--- config.mk ---
export PLATFORM = asap7
export DESIGN_NAME = sel_debounce
export DESIGN_NICKNAME = d
export VERILOG_FILES = /design/src/rtl/sel_debounce_pkg.sv /design/src/rtl/sync_2ff.sv /design/src/rtl/sel_debounce.sv
export SDC_FILE = /design/constraint.sdc
export NUM_CORES = 1
export LEC_CHECK = 0
export BUFFER_PORTS_ARGS = -buffer_cell BUFx3_ASAP7_75t_R
export CORE_ASPECT_RATIO = 0.5
export CORE_MARGIN = 1.5
export CORE_UTILIZATION = 25
export CORNER = BC
export CTS_BUF_LIST = BUFx8_ASAP7_75t_R
export DETAILED_ROUTE_END_ITERATION = 10
export PLACE_DENSITY = 0.41
export SYNTH_ARGS = -nofsm -noshare
export SYNTH_HDL_FRONTEND = slang
export SYNTH_SLANG_ARGS = --single-unit
--- constraint.sdc ---
# times in ps, capacitances in fF
create_clock -name clk -period 167 [get_ports clk]
set_input_delay 8.35 -clock clk [delete_from_list [all_inputs] [get_ports clk]]
set_output_delay 8.35 -clock clk [all_outputs]
set_load 2 [all_outputs]
--- src/rtl/sel_debounce_pkg.sv ---
// Shared definitions for the sel_debounce block: debounce state encodings,
// default timing parameters and a counter-width helper.
package sel_debounce_pkg;

  localparam int unsigned DB_CYCLES_DEF   = 20;
  localparam int unsigned AUTO_PERIOD_DEF = 100;

  // Debounce FSM state encodings.
  typedef enum logic [1:0] {
    IDLE    = 2'd0,
    WAIT_HI = 2'd1,
    HIGH    = 2'd2,
    WAIT_LO = 2'd3
  } db_state_e;

  // Width of a counter that holds the values 0 .. n-1; never narrower than 1 bit.
  function automatic int unsigned cnt_w(input int unsigned n);
    return (n < 2) ? 1 : $clog2(n);
  endfunction

endpackage

--- src/rtl/sync_2ff.sv ---
// Generic 1-bit two-flop synchroniser for asynchronous inputs; resets to 0.
module sync_2ff (
  input  logic clk,
  input  logic rst_n,
  input  logic d,
  output logic q
);

  logic meta;

  always_ff @(posedge clk or negedge rst_n) begin
    if (!rst_n) begin
      meta <= 1'b0;
      q    <= 1'b0;
    end else begin
      meta <= d;
      q    <= meta;
    end
  end

endmodule

--- src/rtl/sel_debounce.sv ---
// Debounced push-button toggle for the fn_sw select line, with an optional
// periodic auto-toggle mode.
module sel_debounce
  import sel_debounce_pkg::*;
#(
  parameter int unsigned DB_CYCLES   = DB_CYCLES_DEF,
  parameter int unsigned AUTO_PERIOD = AUTO_PERIOD_DEF
) (
  input  logic clk,
  input  logic rst_n,
  input  logic btn_raw,
  input  logic auto_en,
  output logic sel,
  output logic sel_pulse,
  output logic btn_level
);

  localparam int unsigned DB_W   = cnt_w(DB_CYCLES);
  localparam int unsigned AUTO_W = cnt_w(AUTO_PERIOD);

  logic              btn_s;
  db_state_e         state;
  db_state_e         state_nxt;
  logic [DB_W-1:0]   db_cnt;
  logic [DB_W-1:0]   db_cnt_nxt;
  logic              btn_level_nxt;
  logic              press_acc_c;
  logic [AUTO_W-1:0] auto_cnt;
  logic [AUTO_W-1:0] auto_cnt_nxt;
  logic              auto_tc_c;
  logic              toggle_c;

  sync_2ff u_sync (
    .clk   (clk),
    .rst_n (rst_n),
    .d     (btn_raw),
    .q     (btn_s)
  );

  // Debounce state register.
  always_ff @(posedge clk or negedge rst_n) begin
    if (!rst_n) begin
      state     <= IDLE;
      db_cnt    <= '0;
      btn_level <= 1'b0;
    end else begin
      state     <= state_nxt;
      db_cnt    <= db_cnt_nxt;
      btn_level <= btn_level_nxt;
    end
  end

  // Debounce next state: db_cnt counts consecutive samples differing from the stable level.
  always_comb begin
    state_nxt     = state;
    db_cnt_nxt    = db_cnt;
    btn_level_nxt = btn_level;
    press_acc_c   = 1'b0;
    case (state)
      IDLE: begin
        if (btn_s) begin
          state_nxt  = WAIT_HI;
          db_cnt_nxt = DB_W'(1);
        end
      end
      WAIT_HI: begin
        if (!btn_s) begin
          state_nxt  = IDLE;
          db_cnt_nxt = '0;
        end else if (db_cnt == DB_W'(DB_CYCLES - 1)) begin
          state_nxt     = HIGH;
          db_cnt_nxt    = '0;
          btn_level_nxt = 1'b1;
          press_acc_c   = 1'b1;
        end else begin
          db_cnt_nxt = db_cnt + DB_W'(1);
        end
      end
      HIGH: begin
        if (!btn_s) begin
          state_nxt  = WAIT_LO;
          db_cnt_nxt = DB_W'(1);
        end
      end
      WAIT_LO: begin
        if (btn_s) begin
          state_nxt  = HIGH;
          db_cnt_nxt = '0;
        end else if (db_cnt == DB_W'(DB_CYCLES - 1)) begin
          state_nxt     = IDLE;
          db_cnt_nxt    = '0;
          btn_level_nxt = 1'b0;
        end else begin
          db_cnt_nxt = db_cnt + DB_W'(1);
        end
      end
      default: begin
        state_nxt  = IDLE;
        db_cnt_nxt = '0;
      end
    endcase
  end

  // Auto period counter; a manual press restarts the period.
  always_comb begin
    auto_tc_c    = auto_en && (auto_cnt == AUTO_W'(AUTO_PERIOD - 1));
    auto_cnt_nxt = auto_cnt + AUTO_W'(1);
    if (!auto_en || press_acc_c || auto_tc_c) begin
      auto_cnt_nxt = '0;
    end
    toggle_c = press_acc_c || auto_tc_c;
  end

  // Select and pulse registers; coincident requests merge into one toggle.
  always_ff @(posedge clk or negedge rst_n) begin
    if (!rst_n) begin
      auto_cnt  <= '0;
      sel       <= 1'b0;
      sel_pulse <= 1'b0;
    end else begin
      auto_cnt  <= auto_cnt_nxt;
      sel       <= sel ^ toggle_c;
      sel_pulse <= toggle_c;
    end
  end

endmodule

--- asap7_excerpts/config.mk ---
# Some lines of asap7/config.mk
# The design's config.mk overrides what is set with ?=.
export DONT_USE_CELLS          = *x1p*_ASAP7* *xp*_ASAP7*
export DONT_USE_CELLS          += SDF* ICG*
export IO_PLACER_H             ?= M4
export IO_PLACER_V             ?= M5
export MIN_ROUTING_LAYER       ?= M2
export MIN_CLK_ROUTING_LAYER   ?= M4
export MAX_ROUTING_LAYER       ?= M7
--- asap7_excerpts/tech.lef ---
# Some lines of asap7/lef/asap7_tech_1x_201209.lef
LAYER M1
  TYPE ROUTING ;
  DIRECTION VERTICAL ;
  PITCH 0.036 ;
  WIDTH 0.018 ;
END M1
LAYER M2
  TYPE ROUTING ;
  DIRECTION HORIZONTAL ;
  WIDTH 0.018 ;
  PITCH 0.045 0.036 ;
END M2
LAYER M3
  TYPE ROUTING ;
  DIRECTION VERTICAL ;
  PITCH 0.036 ;
  WIDTH 0.018 ;
END M3
LAYER M4
  TYPE ROUTING ;
  DIRECTION HORIZONTAL ;
  PITCH 0.048 ;
  WIDTH 0.024 ;
END M4
LAYER M5
  TYPE ROUTING ;
  DIRECTION VERTICAL ;
  PITCH 0.048 ;
  WIDTH 0.024 ;
END M5
LAYER M6
  TYPE ROUTING ;
  DIRECTION HORIZONTAL ;
  PITCH 0.064 ;
  WIDTH 0.032 ;
END M6
LAYER M7
  TYPE ROUTING ;
  DIRECTION VERTICAL ;
  PITCH 0.064 ;
  WIDTH 0.032 ;
  TYPE ROUTING ;
  DIRECTION VERTICAL ;
END M7
# Some lines of asap7/lef/asap7sc7p5t_28_R_1x_220121a.lef
SITE asap7sc7p5t
  CLASS CORE ;
  SIZE 0.054 BY 0.270 ;
END asap7sc7p5t
--- asap7_excerpts/setRC.tcl ---
# Some lines of asap7/setRC.tcl
# Resistance in kohm and capacitance in fF, per um of wire. Final timing uses extracted values instead.
set_layer_rc -layer M2 -resistance 4.62311E-02 -capacitance 1.84542E-01
set_layer_rc -layer M3 -resistance 3.63251E-02 -capacitance 1.53955E-01
set_layer_rc -layer M4 -resistance 2.03083E-02 -capacitance 1.89434E-01
set_layer_rc -layer M5 -resistance 1.93005E-02 -capacitance 1.71593E-01
set_layer_rc -layer M6 -resistance 1.18619E-02 -capacitance 1.76146E-01
set_layer_rc -layer M7 -resistance 1.25311E-02 -capacitance 1.47030E-01
set_wire_rc -signal -resistance 3.23151E-02 -capacitance 1.73323E-01
set_wire_rc -clock -resistance 5.13971E-02 -capacitance 1.44549E-01
--- asap7_excerpts/cells.lib ---
/* An excerpt, not the whole library; the values are those that the flow read. It holds, for a
   selection of cell families, the type with the most total area after synthesis (run 1). Some cells
   of the worst setup path after layout (run 1) are included. Some of that path's arcs have their
   delay table, in full. Further tables are examples, with their first few index points only. All
   files have the units and conditions of the first. Other cells, attributes and tables are omitted.
   */
/* asap7/lib/NLDM/asap7sc7p5t_SIMPLE_RVT_FF_nldm_211120.lib.gz */
library (asap7sc7p5t_SIMPLE_RVT_FF_nldm_250407) {
  delay_model : table_lookup;
  capacitive_load_unit (1,ff);
  leakage_power_unit : "1pW";
  time_unit : "1ps";
  voltage_unit : "1V";
  input_threshold_pct_fall : 50;
  input_threshold_pct_rise : 50;
  nom_temperature : 0;
  nom_voltage : 0.77;
  output_threshold_pct_fall : 50;
  output_threshold_pct_rise : 50;
  slew_lower_threshold_pct_fall : 10;
  slew_lower_threshold_pct_rise : 10;
  slew_upper_threshold_pct_fall : 90;
  slew_upper_threshold_pct_rise : 90;
  operating_conditions (FF_0.77_0) {
    process : 1;
    temperature : 0;
    voltage : 0.77;
  }
  lu_table_template (delay_template_7x7) {
    variable_1 : input_net_transition;
    variable_2 : total_output_net_capacitance;
  }
  cell (AND2x2_ASAP7_75t_R) {
    area : 0.08748;
    pin (Y) {
      direction : output;
      function : "(A * B)";
      timing () {
        related_pin : "B";
        timing_sense : positive_unate;
        timing_type : combinational;
        cell_rise (delay_template_7x7) {
          index_1 ("5, 10, 20, 40, 80, 160, 320");
          index_2 ("1.44, 2.88, 5.76, 11.52, 23.04, 46.08, 92.16");
          values ( \
            "14.5526, 17.064, 21.3821, 29.3052, 44.6323, 75.0805, 135.871", \
            "16.0074, 18.5079, 22.8394, 30.7643, 46.0984, 76.553, 137.348", \
            "18.674, 21.1732, 25.5252, 33.439, 48.7714, 79.2408, 140.036", \
            "22.2, 24.7497, 29.1523, 37.1895, 52.5519, 83.0027, 143.811", \
            "26.787, 29.3834, 33.8191, 41.8233, 57.2419, 87.7866, 148.593", \
            "32.2677, 35.0826, 39.6322, 47.6557, 62.9111, 93.4601, 154.605", \
            "38.3376, 41.5458, 46.4652, 54.6509, 69.957, 100.328, 161.188" \
          );
        }
      }
    }
    pin (A) {
      direction : input;
      capacitance : 0.565527;
    }
    pin (B) {
      direction : input;
      capacitance : 0.577011;
    }
  }
  cell (AND3x1_ASAP7_75t_R) {
    area : 0.08748;
    cell_leakage_power : 64.4823;
    leakage_power () {
      value : 64.4823;
    }
    pin (Y) {
      direction : output;
      function : "(A * B * C)";
    }
    pin (A) {
      direction : input;
      capacitance : 0.653322;
    }
    pin (B) {
      direction : input;
      capacitance : 0.612447;
    }
    pin (C) {
      direction : input;
      capacitance : 0.645417;
    }
  }
  cell (NAND2x1_ASAP7_75t_R) {
    area : 0.08748;
    cell_leakage_power : 73.0228;
    leakage_power () {
      value : 73.0228;
    }
    pin (Y) {
      direction : output;
      function : "(!A) + (!B)";
    }
    pin (A) {
      direction : input;
      capacitance : 1.07898;
    }
    pin (B) {
      direction : input;
      capacitance : 1.08055;
    }
  }
  cell (XOR2x2_ASAP7_75t_R) {
    area : 0.16038;
    pin (Y) {
      direction : output;
      function : "(A * !B) + (!A * B)";
      timing () {
        related_pin : "B";
        timing_sense : non_unate;
        timing_type : combinational;
        cell_rise (delay_template_7x7) {
          index_1 ("5, 10, 20, 40, 80, 160, 320");
          index_2 ("1.44, 2.88, 5.76, 11.52, 23.04, 46.08, 92.16");
          values ( \
            "23.7563, 26.3745, 30.8549, 38.8895, 54.2573, 84.6917, 145.422", \
            "25.3921, 28.0178, 32.4869, 40.5247, 55.8974, 86.3347, 147.082", \
            "28.3523, 30.9757, 35.4471, 43.4804, 58.8523, 89.293, 150.045", \
            "32.7811, 35.3928, 39.8584, 47.8967, 63.2699, 93.7107, 154.458", \
            "39.2371, 41.8523, 46.3264, 54.3679, 69.7531, 100.177, 160.907", \
            "48.7828, 51.403, 55.8866, 63.9474, 79.327, 109.777, 170.522", \
            "63.5591, 66.2051, 70.6985, 78.7952, 94.2042, 124.651, 185.44" \
          );
        }
      }
    }
    pin (A) {
      direction : input;
      capacitance : 0.995826;
    }
    pin (B) {
      direction : input;
      capacitance : 1.08174;
    }
  }
}
/* asap7/lib/NLDM/asap7sc7p5t_SEQ_RVT_FF_nldm_220123.lib */
library (asap7sc7p5t_SEQ_RVT_FF_nldm_220123) {
  power_lut_template (passive_power_template_7x1) {
    variable_1 : input_transition_time;
  }
  cell (DFFASRHQNx1_ASAP7_75t_R) {
    area : 0.37908;
    leakage_power () {
      value : 190.671;
    }
    pin (QN) {
      direction : output;
      function : "IQN";
    }
    pin (CLK) {
      direction : input;
      capacitance : 0.503152;
      internal_power () {
        when : "(!D * !RESETN * !SETN * !QN)";
        rise_power (passive_power_template_7x1) {
          index_1 ("5, 10");
          values ( \
            "0.3345, 0.32966" \
          );
        }
      }
    }
    pin (D) {
      direction : input;
      capacitance : 0.623429;
    }
    pin (RESETN) {
      direction : input;
      capacitance : 0.802909;
    }
    pin (SETN) {
      direction : input;
      capacitance : 1.16446;
    }
    ff (IQN,IQNN) {
      clear : "!SETN";
      clocked_on : "CLK";
      next_state : "!D";
      preset : "!RESETN";
    }
  }
}
---- Word-level counts from Yosys, hierarchy flattened ----
Cells that the tools add are included.
operators by class
  bitwise logic cells ..................... 1
  muxes and demuxes ....................... 22
  reduce and logical (&&, ||, !) cells .... 10
  equal/unequal tests ..................... 13
  $add $sub $neg .......................... 2
operators with widths
  operator             count
  $mux 5               5
  $pmux 5 s4           1
  $mux 2               6
  $ne 2x2->1 const B   4
  $pmux 2 s4           1
  $add 7x1->7 const B  1
  $eq 7x7->1 const B   1
  $mux 1               7
  $mux 7               1
  $add 5x1->5 const B  1
  $eq 5x5->1 const B   1
  $reduce_and 5->1     1
  $eq 2x2->1 const B   2
  $ne 2x1->1 const B   2
  $reduce_and 4->1     1
  $logic_or 1x1->1     3
  $ne 3x2->1 const B   1
  $ne 3x3->1 const B   1
  $eq 2x1->1 const B   1
  $logic_not 2->1      1
  $pmux 1 s2           1
  $reduce_and 2->1     1
  $reduce_bool 2->1    1
  $logic_and 1x1->1    1
  other kinds (2)      2
storage, ports and cells
  bits of input ports ..................... 4
  output and inout bits ................... 3
  logic and storage cells ................. 56
  flip-flop bits (word level) ............. 19

---- Longest topological paths before layout ----
Gate-level depths: netlist (run 1).
  word-level depth ........................ 7
  gate-level depth with buffers ........... 5
  depth with buffers taken out ............ 4

---- Modules after synthesis ----
From an unflattened synthesis (run 1), not the netlist that was laid out.
second synthesis, totals
  cell total of the unflattened synthesis .. 93
  area total of the unflattened synthesis .. 14.070 sq um
modules (own cells, without submodules)
  module        cells each  instances  area each (sq um)
  sel_debounce  88          1          13.122
  sync_2ff      5           1          0.948

---- Worst setup path before layout (run 1) ----
Ideal clock, no wire load.
  path type ............................... reg2reg
  start point ............................. register db_cnt[0]
  end point ............................... register btn_level
  stages on the path, launching flop included .. 6
  arrival time ............................ 147.3 ps
  clock period less this slack ............ 162.7 ps
  data required time ...................... 151.6 ps
  path slack .............................. 4.3 ps
  cells stage by stage .................... DFFASRHQNx1 -> BUFx6f -> OR2x2 -> OR5x1 -> OA21x2 -> OAI22x1
between the ends
  longest elaborated chain between the ends .. 3
  elaborated cells between the ends (all ways) .. 4
  classes of those cells .................. eq/ne (3); reduce/logical (1)
RTL lines
  element                              line                                    RTL
  from (decl)                          sel_debounce.sv:24                      logic [DB_W-1:0] db_cnt;
  from (signal assigned)               sel_debounce.sv:48                      db_cnt <= db_cnt_nxt;
  $eq 5x5->1 *                         sel_debounce.sv:70, sel_debounce.sv:89
  $ne 2x2->1 (no source line)          n/a
  $reduce_and 5->1 (no source line) *  n/a
  to (signal assigned)                 sel_debounce.sv:49                      btn_level <= btn_level_nxt;
  to (decl)                            sel_debounce.sv:15                      output logic btn_level
Mark *: on every way between the ends. The rest lies on a longest branch, timed or not.
A chain may end at the register's enable or synchronous reset.

---- Worst setup path after layout (run 1) ----
  start point ............................. register u_sync.q
  end point ............................... register db_cnt[4]
between the ends
  longest elaborated chain between the ends .. 2
  elaborated cells between the ends (all ways) .. 6
  classes of those cells .................. eq/ne (2); mux (3); reduce/logical (1)
RTL lines
  element                                         line                RTL
  from (decl)                                     sync_2ff.sv:6       output logic q
  from (signal assigned)                          sync_2ff.sv:17      q <= meta;
  $mux 5, or another cell as far along            sel_debounce.sv:86  if (btn_s) begin
  $pmux 5 s4 or $reduce_and 2->1 (tied branches)  n/a
Parallel ways exist; a longest one is shown, timed or not.

---- Use of the excerpt's cells after synthesis (run 1) ----
cells by type
  cell type                      count  total area (sq um)
  DFFASRHQNx1                    19     7.203
  AND3x1                         7      0.612
  NAND2x1                        7      0.612
  AND2x2                         6      0.525
  XOR2x2                         3      0.481
  types not in the excerpt (20)  47     4.432
  all cells                      89     13.866

---- Worst setup path after layout (run 1), arc by arc ----
Loads are pin plus wire capacitance. Wire resistance can move a delay away from a plain table lookup.
start of the path
  path type ............................... reg2reg
  clock arrival at the launching flip-flop .. 33.7 ps
arcs
  cell type    pins     edge in and out  wire delay to the input (ps)  slew at the input (ps)  fanout  load capacitance (fF)  arc delay (ps)  output arrival (ps)
  DFFASRHQNx1  CLK->QN  rise->rise       0.0                           11.3                    4       3.63                   50.6            84.3
  XOR2x2       B->Y     rise->rise       0.2                           32.4                    3       2.37                   32.7            117.2
  AND2x2       B->Y     rise->rise       0.1                           12.1                    7       5.13                   22.1            139.5
  AND5x1       E->Y     rise->rise       0.5                           20.2                    1       0.68                   30.9            170.9
  OR3x1        B->Y     rise->rise       0.1                           12.1                    1       0.71                   12.3            183.3
at the end point
  arrival time ............................ 183.3 ps
  data required time ...................... 187.9 ps
  path slack .............................. 4.6 ps

==> results of run 1 <==
sequential cells by signal (all words and copies together), names as in the netlist:
name / cells
auto_cnt: 7
btn_level: 1
db_cnt: 5
sel: 1
sel_pulse: 1
state: 2
u_sync.meta: 1
u_sync.q: 1
routing by layer:
metal | GRT usage (%) | vias up
M7 | 0 | -
M6 | 0 | 0
M5 | 0.870 | 0
M4 | 1.29 | 8
M3 | 5.50 | 14
M2 | 5.80 | 504
M1 | - | 376
cells by family (layout without fill, tap and decap cells):
kind of cell              count (synthesis)  in the layout  share of synthesized area, %
and+or+nand+nor                          38             38                          26.1
DFF                                      19             19                          51.9
AOI/OAI and AO/OA                        14             14                          11.4
buffers and inverters                    12             41                          4.52
xor gates and xnor gates                  5              5                          5.78
other                                     1             19                         0.315
worst paths after layout:
check / startpoint / endpoint / slack (ps)
hold / removal: auto_en / sel_pulse$_DFF_PN0_ / 3
max in group asynchronous: rst_n / db_cnt[1]$_DFFE_PN0P_ / 150
min in group asynchronous: rst_n / auto_cnt[3]$_DFF_PN0_ / 4
setup / recovery: u_sync.q$_DFF_PN0_ / db_cnt[4]$_DFFE_PN0P_ / 5
hold reg to reg: u_sync.meta$_DFF_PN0_ / u_sync.q$_DFF_PN0_ / 31
setup reg to reg: u_sync.q$_DFF_PN0_ / db_cnt[4]$_DFFE_PN0P_ / 5
through the flow:
stage | setup WS [ps] | hold slack, ps
final | 4.60 | 3.25
after detailed placement | 4.20 | 8.62
after floorplan | 4.32 | -8.55
after CTS | 2.67 | 3.02
after global placement | 6.21 | 8.63
after global routing | 0.295 | 2.84
layout make-up:
| cell class | instances | area (µm²) | share of cell area (%) |
|---|---|---|---|
| Tap cell | 38 | 1.11 | 6.03 |
| Sequential cell | 19 | 7.20 | 39.2 |
| Inverter | 11 | 0.481 | 2.62 |
| Clock buffer | 3 | 0.525 | 2.85 |
| Timing Repair Buffer | 26 | 2.20 | 12.0 |
| Multi-Input combinational cell | 57 | 5.99 | 32.6 |
| Clock inverter | 1 | 0.0437 | 0.238 |
| Tie cell | 19 | 0.831 | 4.52 |
placed cells by master (no fill, tap or decap), types with 3 or more instances in the layout:
master / n
BUFx3: 21
DFFASRHQNx1: 19
TIEHIx1: 19
INVx1: 12
AND3x1: 7
NAND2x1: 7
AND2x2: 6
AO21x1: 5
BUFx2: 5
AND4x1: 4
OR2x2: 4
OA21x2: 4
XOR2x2: 3
BUFx8: 3
critical path, stage by stage, from the launching register on:
cell,delay [ps]
DFFASRHQNx1,51
XOR2x2,33
AND2x2,22
AND5x1,31
OR3x1,12
where the power goes:
group,internal [µW],total (µW),switching (µW)
registers,132,143,11.4
logic,47.7,87.7,39.9
clock network,82.9,140,57.1
total,263,371,108
timing repair:
action	in CTS	in global routing
hold buffers	5	0
endpoints found under the hold margin	20	0
setup buffers	0	1
endpoints found under the setup margin	0	1
==> flow_summary.yaml, run 1 <==
flow_run:
  drv_cap: 0
cells_and_area:
  drive_above_1_share_pct: 37.5
  diodes: 0
  area_growth_pct: 32.6
  final_net_count: 141
  finalInstanceArea_um2: 18.4
  final_util_pct: 34.2
  num-fill-cells: 264
  fin_cells: 174
critical_path:
  cp-end-kind: "flip-flop"
  arrival_ps: 183
  cp_data_required_time_ps: 188
  rr_worst_depth: 4
  worstSetupPathType: "flip-flop to flip-flop"
  critPathMaxFanout: 7
  start_kind: "flip-flop"
clock_network:
  cts.sinks: 19
  root_buffer: "BUFx8"
  clk_latency_ps: 34
  clk_pin_slew_ps: 11
  htree_levels: 1
  cts_buffers: 3
  cts-resized-gates: 0
  cts_tree: "done"
  cts.path.max_buffers: 2
global_route:
  first_global_vias: 892
  grt_pass1_wl_um: 395
  grt_overflow_total: 0
  grt_max_degree: 20
  grtUsageTotal_pct: 2.76
worst_hold_path:
  hold_path.class: "input pin to flip-flop"
  min_path_cells: 3
route:
  wire_per_inst_um: 1.32
  wl_m4_um: 8
  drt-initial-drc-count: 5
  firstDrtPassIters: 3
  drc_errors: 0
  wl_m2_um: 102
  maxUsedRoutingLayer: "M5"
  via_per_inst: 5.18
  route.m3.wl_um: 112
  vias: 902
  routed_wl_um: 230
  ant_nets: 0
sta:
  slew_headroom_pct: 80.7
  fin_tns_setup_ps: 0
  fin_crit_sh_pct: 97.2
  setup_viol: 0
  fin_skew_ps: 1.28
  hold_violations: 0
  max_slew.worst_pin.slew_ps: 61.7
  clock.fmax_ghz: 6.16
  min_period_ps: 162
  rsz0062_at_grt: "false"
  report.final.slew_viol_count: 0
logic_synthesis:
  synth.most_common_cell: "DFFASRHQNx1"
  yosys-top-cells-count: "DFFASRHQNx1, INVx1, AND3x1, NAND2x1, AND2x2"
  yosys_warnings: 1
  syn_area_per_cell_um2: 0.156
  synth_top_area_share_pct: 51.9
  synthFlopType: "DFFASRHQNx1"
  yosysSeqAreaShare_pct: 51.9
  synthCells: 89
  synth_largest_area_cell: "DFFASRHQNx1"
  yosys_register_bits: 19
  syn-cell-area_um2: 13.9
  synth.distinct_cells: 25
  netlist_top_cells_area: "DFFASRHQNx1, AND3x1, NAND2x1, AND2x2, INVx1"
  async_flop_share_pct: 100
pwr:
  ir_drop_uv: 5860
  p_leak_uw: 0.00989
  total_power_uw: 371
  power_density_nw_per_um2: 20200
floorplanning:
  die_area_um2: 112
  io_pins: 7
  die_y_um: 8.27
  initial_core_util_pct: 25.8
  core_area_um2: 53.7
  rows: 19
  die_w_um: 13.5
placed_design:
  dpl_cell_area_um2: 17.4
  dp_cells: 164
  port_buffers: 6
  dp_hpwl_um: 178
  routabilityCongestion: 0.456
run_status:
  status: "finished clean"
Power figures use the tool's default switching activity.
==> run 2, diff against run 1 <==
Settings changed: ABC_CLOCK_PERIOD_IN_PS from default to 167, RECOVER_POWER from default to 50.
==> flow_summary.yaml, run 2 (same netlist as run 1, synthesis figures left out) <==
sta:
  fin_tns_setup_ps: 0
  fin_skew_ps: 1.28
  setup_ws_ps: 4.60
  slew_headroom_pct: 80.7
  rsz0062_at_grt: "false"
  hold_violations: 0
  max_slew.worst_pin.slew_ps: 61.7
  setup_viol: 0
  clock.fmax_ghz: 6.16
  report.final.slew_viol_count: 0
  fin_crit_sh_pct: 97.2
  min_period_ps: 162
placed_design:
  dp_hpwl_um: 178
  port_buffers: 6
  pre_cts_slack_ps: 4.20
  routabilityCongestion: 0.456
route:
  via_per_inst: 5.18
  drc_errors: 0
  wire_per_inst_um: 1.33
  wl_m2_um: 102
  drt-initial-drc-count: 5
  route.m3.wl_um: 112
  ant_nets: 0
  vias: 902
  routed_wl_um: 231
  firstDrtPassIters: 3
  wl_m4_um: 8
pwr:
  total_power_uw: 371
  power_density_nw_per_um2: 20200
  ir_drop_uv: 5850
  p_leak_uw: 0.00987
critical_path:
  slowest_stage: "DFFASRHQNx1"
  cp_data_required_time_ps: 188
  slowest_delay_ps: 51
  path_buf_inv: 0
  rrSetupSlack_ps: 5
  crit_chain: "XOR2x2 -> AND2x2 -> AND5x1 -> OR3x1"
  rr_startpoint: "u_sync.q$_DFF_PN0_"
  arrival_ps: 183
  start_kind: "flip-flop"
  cp-end-kind: "flip-flop"
  critPathMaxFanout: 7
  r2r_end: "db_cnt[4]$_DFFE_PN0P_"
  rr_worst_depth: 4
  worstSetupPathType: "flip-flop to flip-flop"
  path_delay_family: "simple AND/OR/NAND/NOR gates"
global_route:
  first_global_vias: 892
  grt_pass1_wl_um: 395
  grt_max_degree: 20
  grt_overflow_total: 0
  grtUsageTotal_pct: 2.76
floorplanning:
  io_pins: 7
  initial_core_util_pct: 25.8
  core_area_um2: 53.7
  die_area_um2: 112
  rows: 19
  die_w_um: 13.5
  die_y_um: 8.27
cells_and_area:
  diodes: 0
  top_register: "auto_cnt"
  reg_top3: "auto_cnt (7), db_cnt (5), state (2)"
  final_net_count: 141
  final_common_cell: "BUFx3"
  num-fill-cells: 265
  largest_reg_flops: 7
  final_cell_mix: "BUFx3, DFFASRHQNx1, TIEHIx1, INVx1"
  drive_above_1_share_pct: 37.5
  area_growth_pct: 32.5
clock_network:
  cts_buffers: 3
  root_buffer: "BUFx8"
  htree_levels: 1
  cts_tree: "done"
  cts-resized-gates: 0
  cts.path.max_buffers: 2
  cts.sinks: 19
  clk_pin_slew_ps: 11
  clk_latency_ps: 34
worst_hold_path:
  hold_path.class: "input pin to flip-flop"
  holdCritStartpoint: "auto_en"
  min_to: "sel_pulse$_DFF_PN0_"
  min_path_cells: 3
run_status:
  status: "finished clean"
flow_run:
  drv_cap: 0
## run 2: cell types whose count changed in the layout (fill, tap and decap cells not counted)
cell	change
BUFx2	+1
BUFx3	-1
## run 2: worst max-delay path by stage
stage / from / endpoint / slack [ps] / cells past startpoint
final: u_sync.q$_DFF_PN0_ / db_cnt[4]$_DFFE_PN0P_ / 5 / 4
after global routing: db_cnt[0]$_DFFE_PN0P_ / btn_level$_DFFE_PN0P_ / 0.3 / 4
after CTS: db_cnt[0]$_DFFE_PN0P_ / btn_level$_DFFE_PN0P_ / 3 / 4
after detailed placement: db_cnt[0]$_DFFE_PN0P_ / btn_level$_DFFE_PN0P_ / 4 / 4
after global placement: db_cnt[0]$_DFFE_PN0P_ / btn_level$_DFFE_PN0P_ / 6 / 4
after floorplan: db_cnt[0]$_DFFE_PN0P_ / btn_level$_DFFE_PN0P_ / 4 / 5
## run 2: metrics by stage
step | cell area [µm²] | hold WS [ps] | cells | utilization, %
2_1_floorplan | 14.7 | -8.55 | 107 | -
3_3_place_gp | 17.4 | 8.63 | 164 | 32.3
3_5_place_dp | 17.4 | 8.62 | 164 | 32.3
4_1_cts | 18.3 | 3.02 | 173 | 34.0
5_1_grt | 18.4 | 2.84 | 174 | 34.2
6_report | 18.4 | 3.25 | 174 | 34.2
## run 2: cell type report
type / count / area (µm²) / area share, %
flip-flops and latches: 19 / 7.20 / 39.2
clock inverters: 1 / 0.0437 / 0.238
well taps: 38 / 1.11 / 6.03
tie cells: 19 / 0.831 / 4.52
repair buffers: 26 / 2.19 / 11.9
inverters: 11 / 0.481 / 2.62
multi-input cells: 57 / 5.99 / 32.6
clock buffers: 3 / 0.525 / 2.86
## run 2: metal layers
layer	part of all wire [%]	GRT usage, %	up-vias
M7	0	0	-
M6	0	0	0
M5	3.0	0.870	0
M4	3.5	1.29	8
M3	48	5.50	14
M2	44	5.80	504
M1	-	-	376
## run 2: worst reg2reg max path: cells and delay by family, from the launching register on
kind / cells / stage delay [ps]
xor+xnor: 1 / 33
flops: 1 / 51
simple gates: 3 / 66
## run 2: power breakdown
part	switching [µW]	total, µW	internal [µW]
registers	11.4	143	132
clock network	57.1	140	82.9
logic	39.9	87.5	47.6
total	108	371	262
## run 2: what timing repair did
| item | CTS | global route |
|---|---|---|
| hold endpoints to repair | 20 | 0 |
| setup buffers | 0 | 1 |
| endpoints found under the setup margin | 0 | 1 |
| hold buffers | 5 | 0 |
==> run 3, diff against run 2 <==
Settings changed: ABC_AREA from default to 1.
==> flow_summary.yaml, run 3 <==
run_status:
  status: "finished clean"
cells_and_area:
  finalInstanceArea_um2: 18.6
  diodes: 0
  drive_above_1_share_pct: 34.8
  reg_top3: "auto_cnt (7), db_cnt (5), state (2)"
  num-fill-cells: 267
  final_cell_mix: "DFFASRHQNx1, TIEHIx1, INVx1, NAND2x1, BUFx3"
  final_net_count: 137
  top_register: "auto_cnt"
  fin_cells: 170
  largest_reg_flops: 7
  area_growth_pct: 27.8
sta:
  max_slew.worst_pin.slew_ps: 66.0
  report.final.slew_viol_count: 0
  setup_viol: 0
  clock.fmax_ghz: 6.39
  slew_headroom_pct: 79.4
  fin_crit_sh_pct: 93.8
  rsz0062_at_grt: "false"
  min_period_ps: 157
  fin_skew_ps: 1.48
  fin_tns_setup_ps: 0
  hold_violations: 0
route:
  wl_m4_um: 6
  route.m3.wl_um: 103
  ant_nets: 0
  vias: 819
  wl_m2_um: 91
  drt-initial-drc-count: 37
  drc_errors: 0
  wire_per_inst_um: 1.24
  firstDrtPassIters: 2
  via_per_inst: 4.82
  routed_wl_um: 210
floorplanning:
  initial_core_util_pct: 26.4
  die_area_um2: 116
  die_y_um: 8.39
  io_pins: 7
  rows: 19
  core_area_um2: 55.1
  die_w_um: 13.8
global_route:
  use_m2_pct: 5.00
  first_global_vias: 820
  grt_overflow_total: 0
  top_usage_layer: "M2"
  use_m4_pct: 1.10
  grtUsageTotal_pct: 2.43
  grtUsagem3_pct: 4.85
  grt_pass1_wl_um: 357
  grt_max_degree: 20
critical_path:
  rrSetupSlack_ps: 10
  cp-end-kind: "flip-flop"
  cp-startpoint: "auto_cnt[0]$_DFF_PN0_"
  crit_end: "auto_cnt[6]$_DFF_PN0_"
  start_kind: "flip-flop"
  worstSetupPathType: "flip-flop to flip-flop"
  arrival_ps: 177
  critPathMaxFanout: 6
  r2r_end: "auto_cnt[6]$_DFF_PN0_"
  rr_startpoint: "auto_cnt[0]$_DFF_PN0_"
  cp_data_required_time_ps: 188
  rr_worst_depth: 6
flow_run:
  drv_cap: 0
clock_network:
  cts_tree: "done"
  clk_latency_ps: 34
  cts_buffers: 3
  root_buffer: "BUFx8"
  clk_pin_slew_ps: 11
  cts.path.max_buffers: 2
  cts.sinks: 19
  htree_levels: 1
logic_synthesis:
  syn-cell-area_um2: 14.5
  synth.distinct_cells: 22
  yosysSeqAreaShare_pct: 49.5
  synthFlopType: "DFFASRHQNx1"
  netlist_top_cells_area: "DFFASRHQNx1, NAND2x1, NOR2x1, XNOR2x2, XOR2x2"
  yosys_register_bits: 19
  synth_top_area_share_pct: 49.5
  async_flop_share_pct: 100
  synth.most_common_cell: "DFFASRHQNx1"
  yosys-top-cells-count: "DFFASRHQNx1, INVx1, NAND2x1, NOR2x1, OA21x2"
  yosys_warnings: 1
  synth_largest_area_cell: "DFFASRHQNx1"
  synthCells: 91
  syn_area_per_cell_um2: 0.160
pwr:
  ir_drop_uv: 5490
  p_leak_uw: 0.00928
  power_density_nw_per_um2: 17200
placed_design:
  port_buffers: 6
  dpl_cell_area_um2: 17.6
  dp_hpwl_um: 155
  routabilityCongestion: 0.461
  dp_cells: 160
worst_hold_path:
  min_path_cells: 3
  hold_path.class: "input pin to flip-flop"
-- run 3: power by group --
| group | leakage [µW] | switching [µW] | internal (µW) |
|---|---|---|---|
| Clock | 0.000489 | 60.0 | 83.5 |
| Combinational | 0.00676 | 26.6 | 24.2 |
| Sequential | 0.00203 | 6.58 | 119 |
-- run 3: timing repair --
action | 4_1_cts | 5_1_grt
hold endpoints to repair | 21 | 0
hold buffers | 6 | 0
gates resized for setup | 0 | 0
setup buffers | 0 | 0
-- run 3: layer usage --
layer | share of wire, % | vias to the layer above
M5 | 3.8 | 0
M4 | 2.9 | 7
M6 | 0 | 0
M7 | 0 | -
M1 | - | 339
M3 | 49 | 14
M2 | 43 | 459
-- run 3: critical path, cell delays in order (launching register included) --
cell and delay, ps:
DFFASRHQNx1 49, NOR2x1 19, INVx1 11, NOR2x1 9
NAND2x1 22, NAND3x2 19, AOI21x1 13
-- run 3: cell families after synthesis --
family	count (synthesis)	synth area share, %
buffers and inverters	14	4.31
XOR/XNOR	9	10.0
flip-flops	19	49.5
other	1	0.301
AO/OA/AOI/OAI	12	9.53
AND/OR/NAND/NOR	36	26.3
-- run 3: cell type report --
cell class / instances / area (µm²) / share of cell area [%]
well taps: 38 / 1.11 / 5.97
multi-input cells: 57 / 6.66 / 35.9
inverters: 14 / 0.627 / 3.38
flip-flops and latches: 19 / 7.20 / 38.8
repair buffers: 19 / 1.56 / 8.40
clock inverters: 1 / 0.0583 / 0.314
clock buffers: 3 / 0.525 / 2.83
tie cells: 19 / 0.831 / 4.47
-- run 3: how the worst min path moves through the flow --
stage | from | slack (ps) | endpoint
detailed placement | btn_raw | 9 | u_sync.meta$_DFF_PN0_
finish | auto_en | 1 | auto_cnt[0]$_DFF_PN0_
CTS | auto_en | 0.9 | auto_cnt[0]$_DFF_PN0_
floorplan | rst_n | -9 | auto_cnt[0]$_DFF_PN0_
global placement | btn_raw | 9 | u_sync.meta$_DFF_PN0_
global route | auto_en | 0.8 | auto_cnt[0]$_DFF_PN0_
-- run 3: stage by stage --
step	worst slack (ps)	hold WS [ps]	utilization, %	power, µW
6_report	10.4	1.20	33.7	320
5_1_grt	3.85	0.763	33.7	332
4_1_cts	9.28	0.940	33.7	326
3_5_place_dp	10.3	8.61	31.9	176
3_3_place_gp	11.2	8.57	31.9	176
2_1_floorplan	8.91	-8.55	-	163
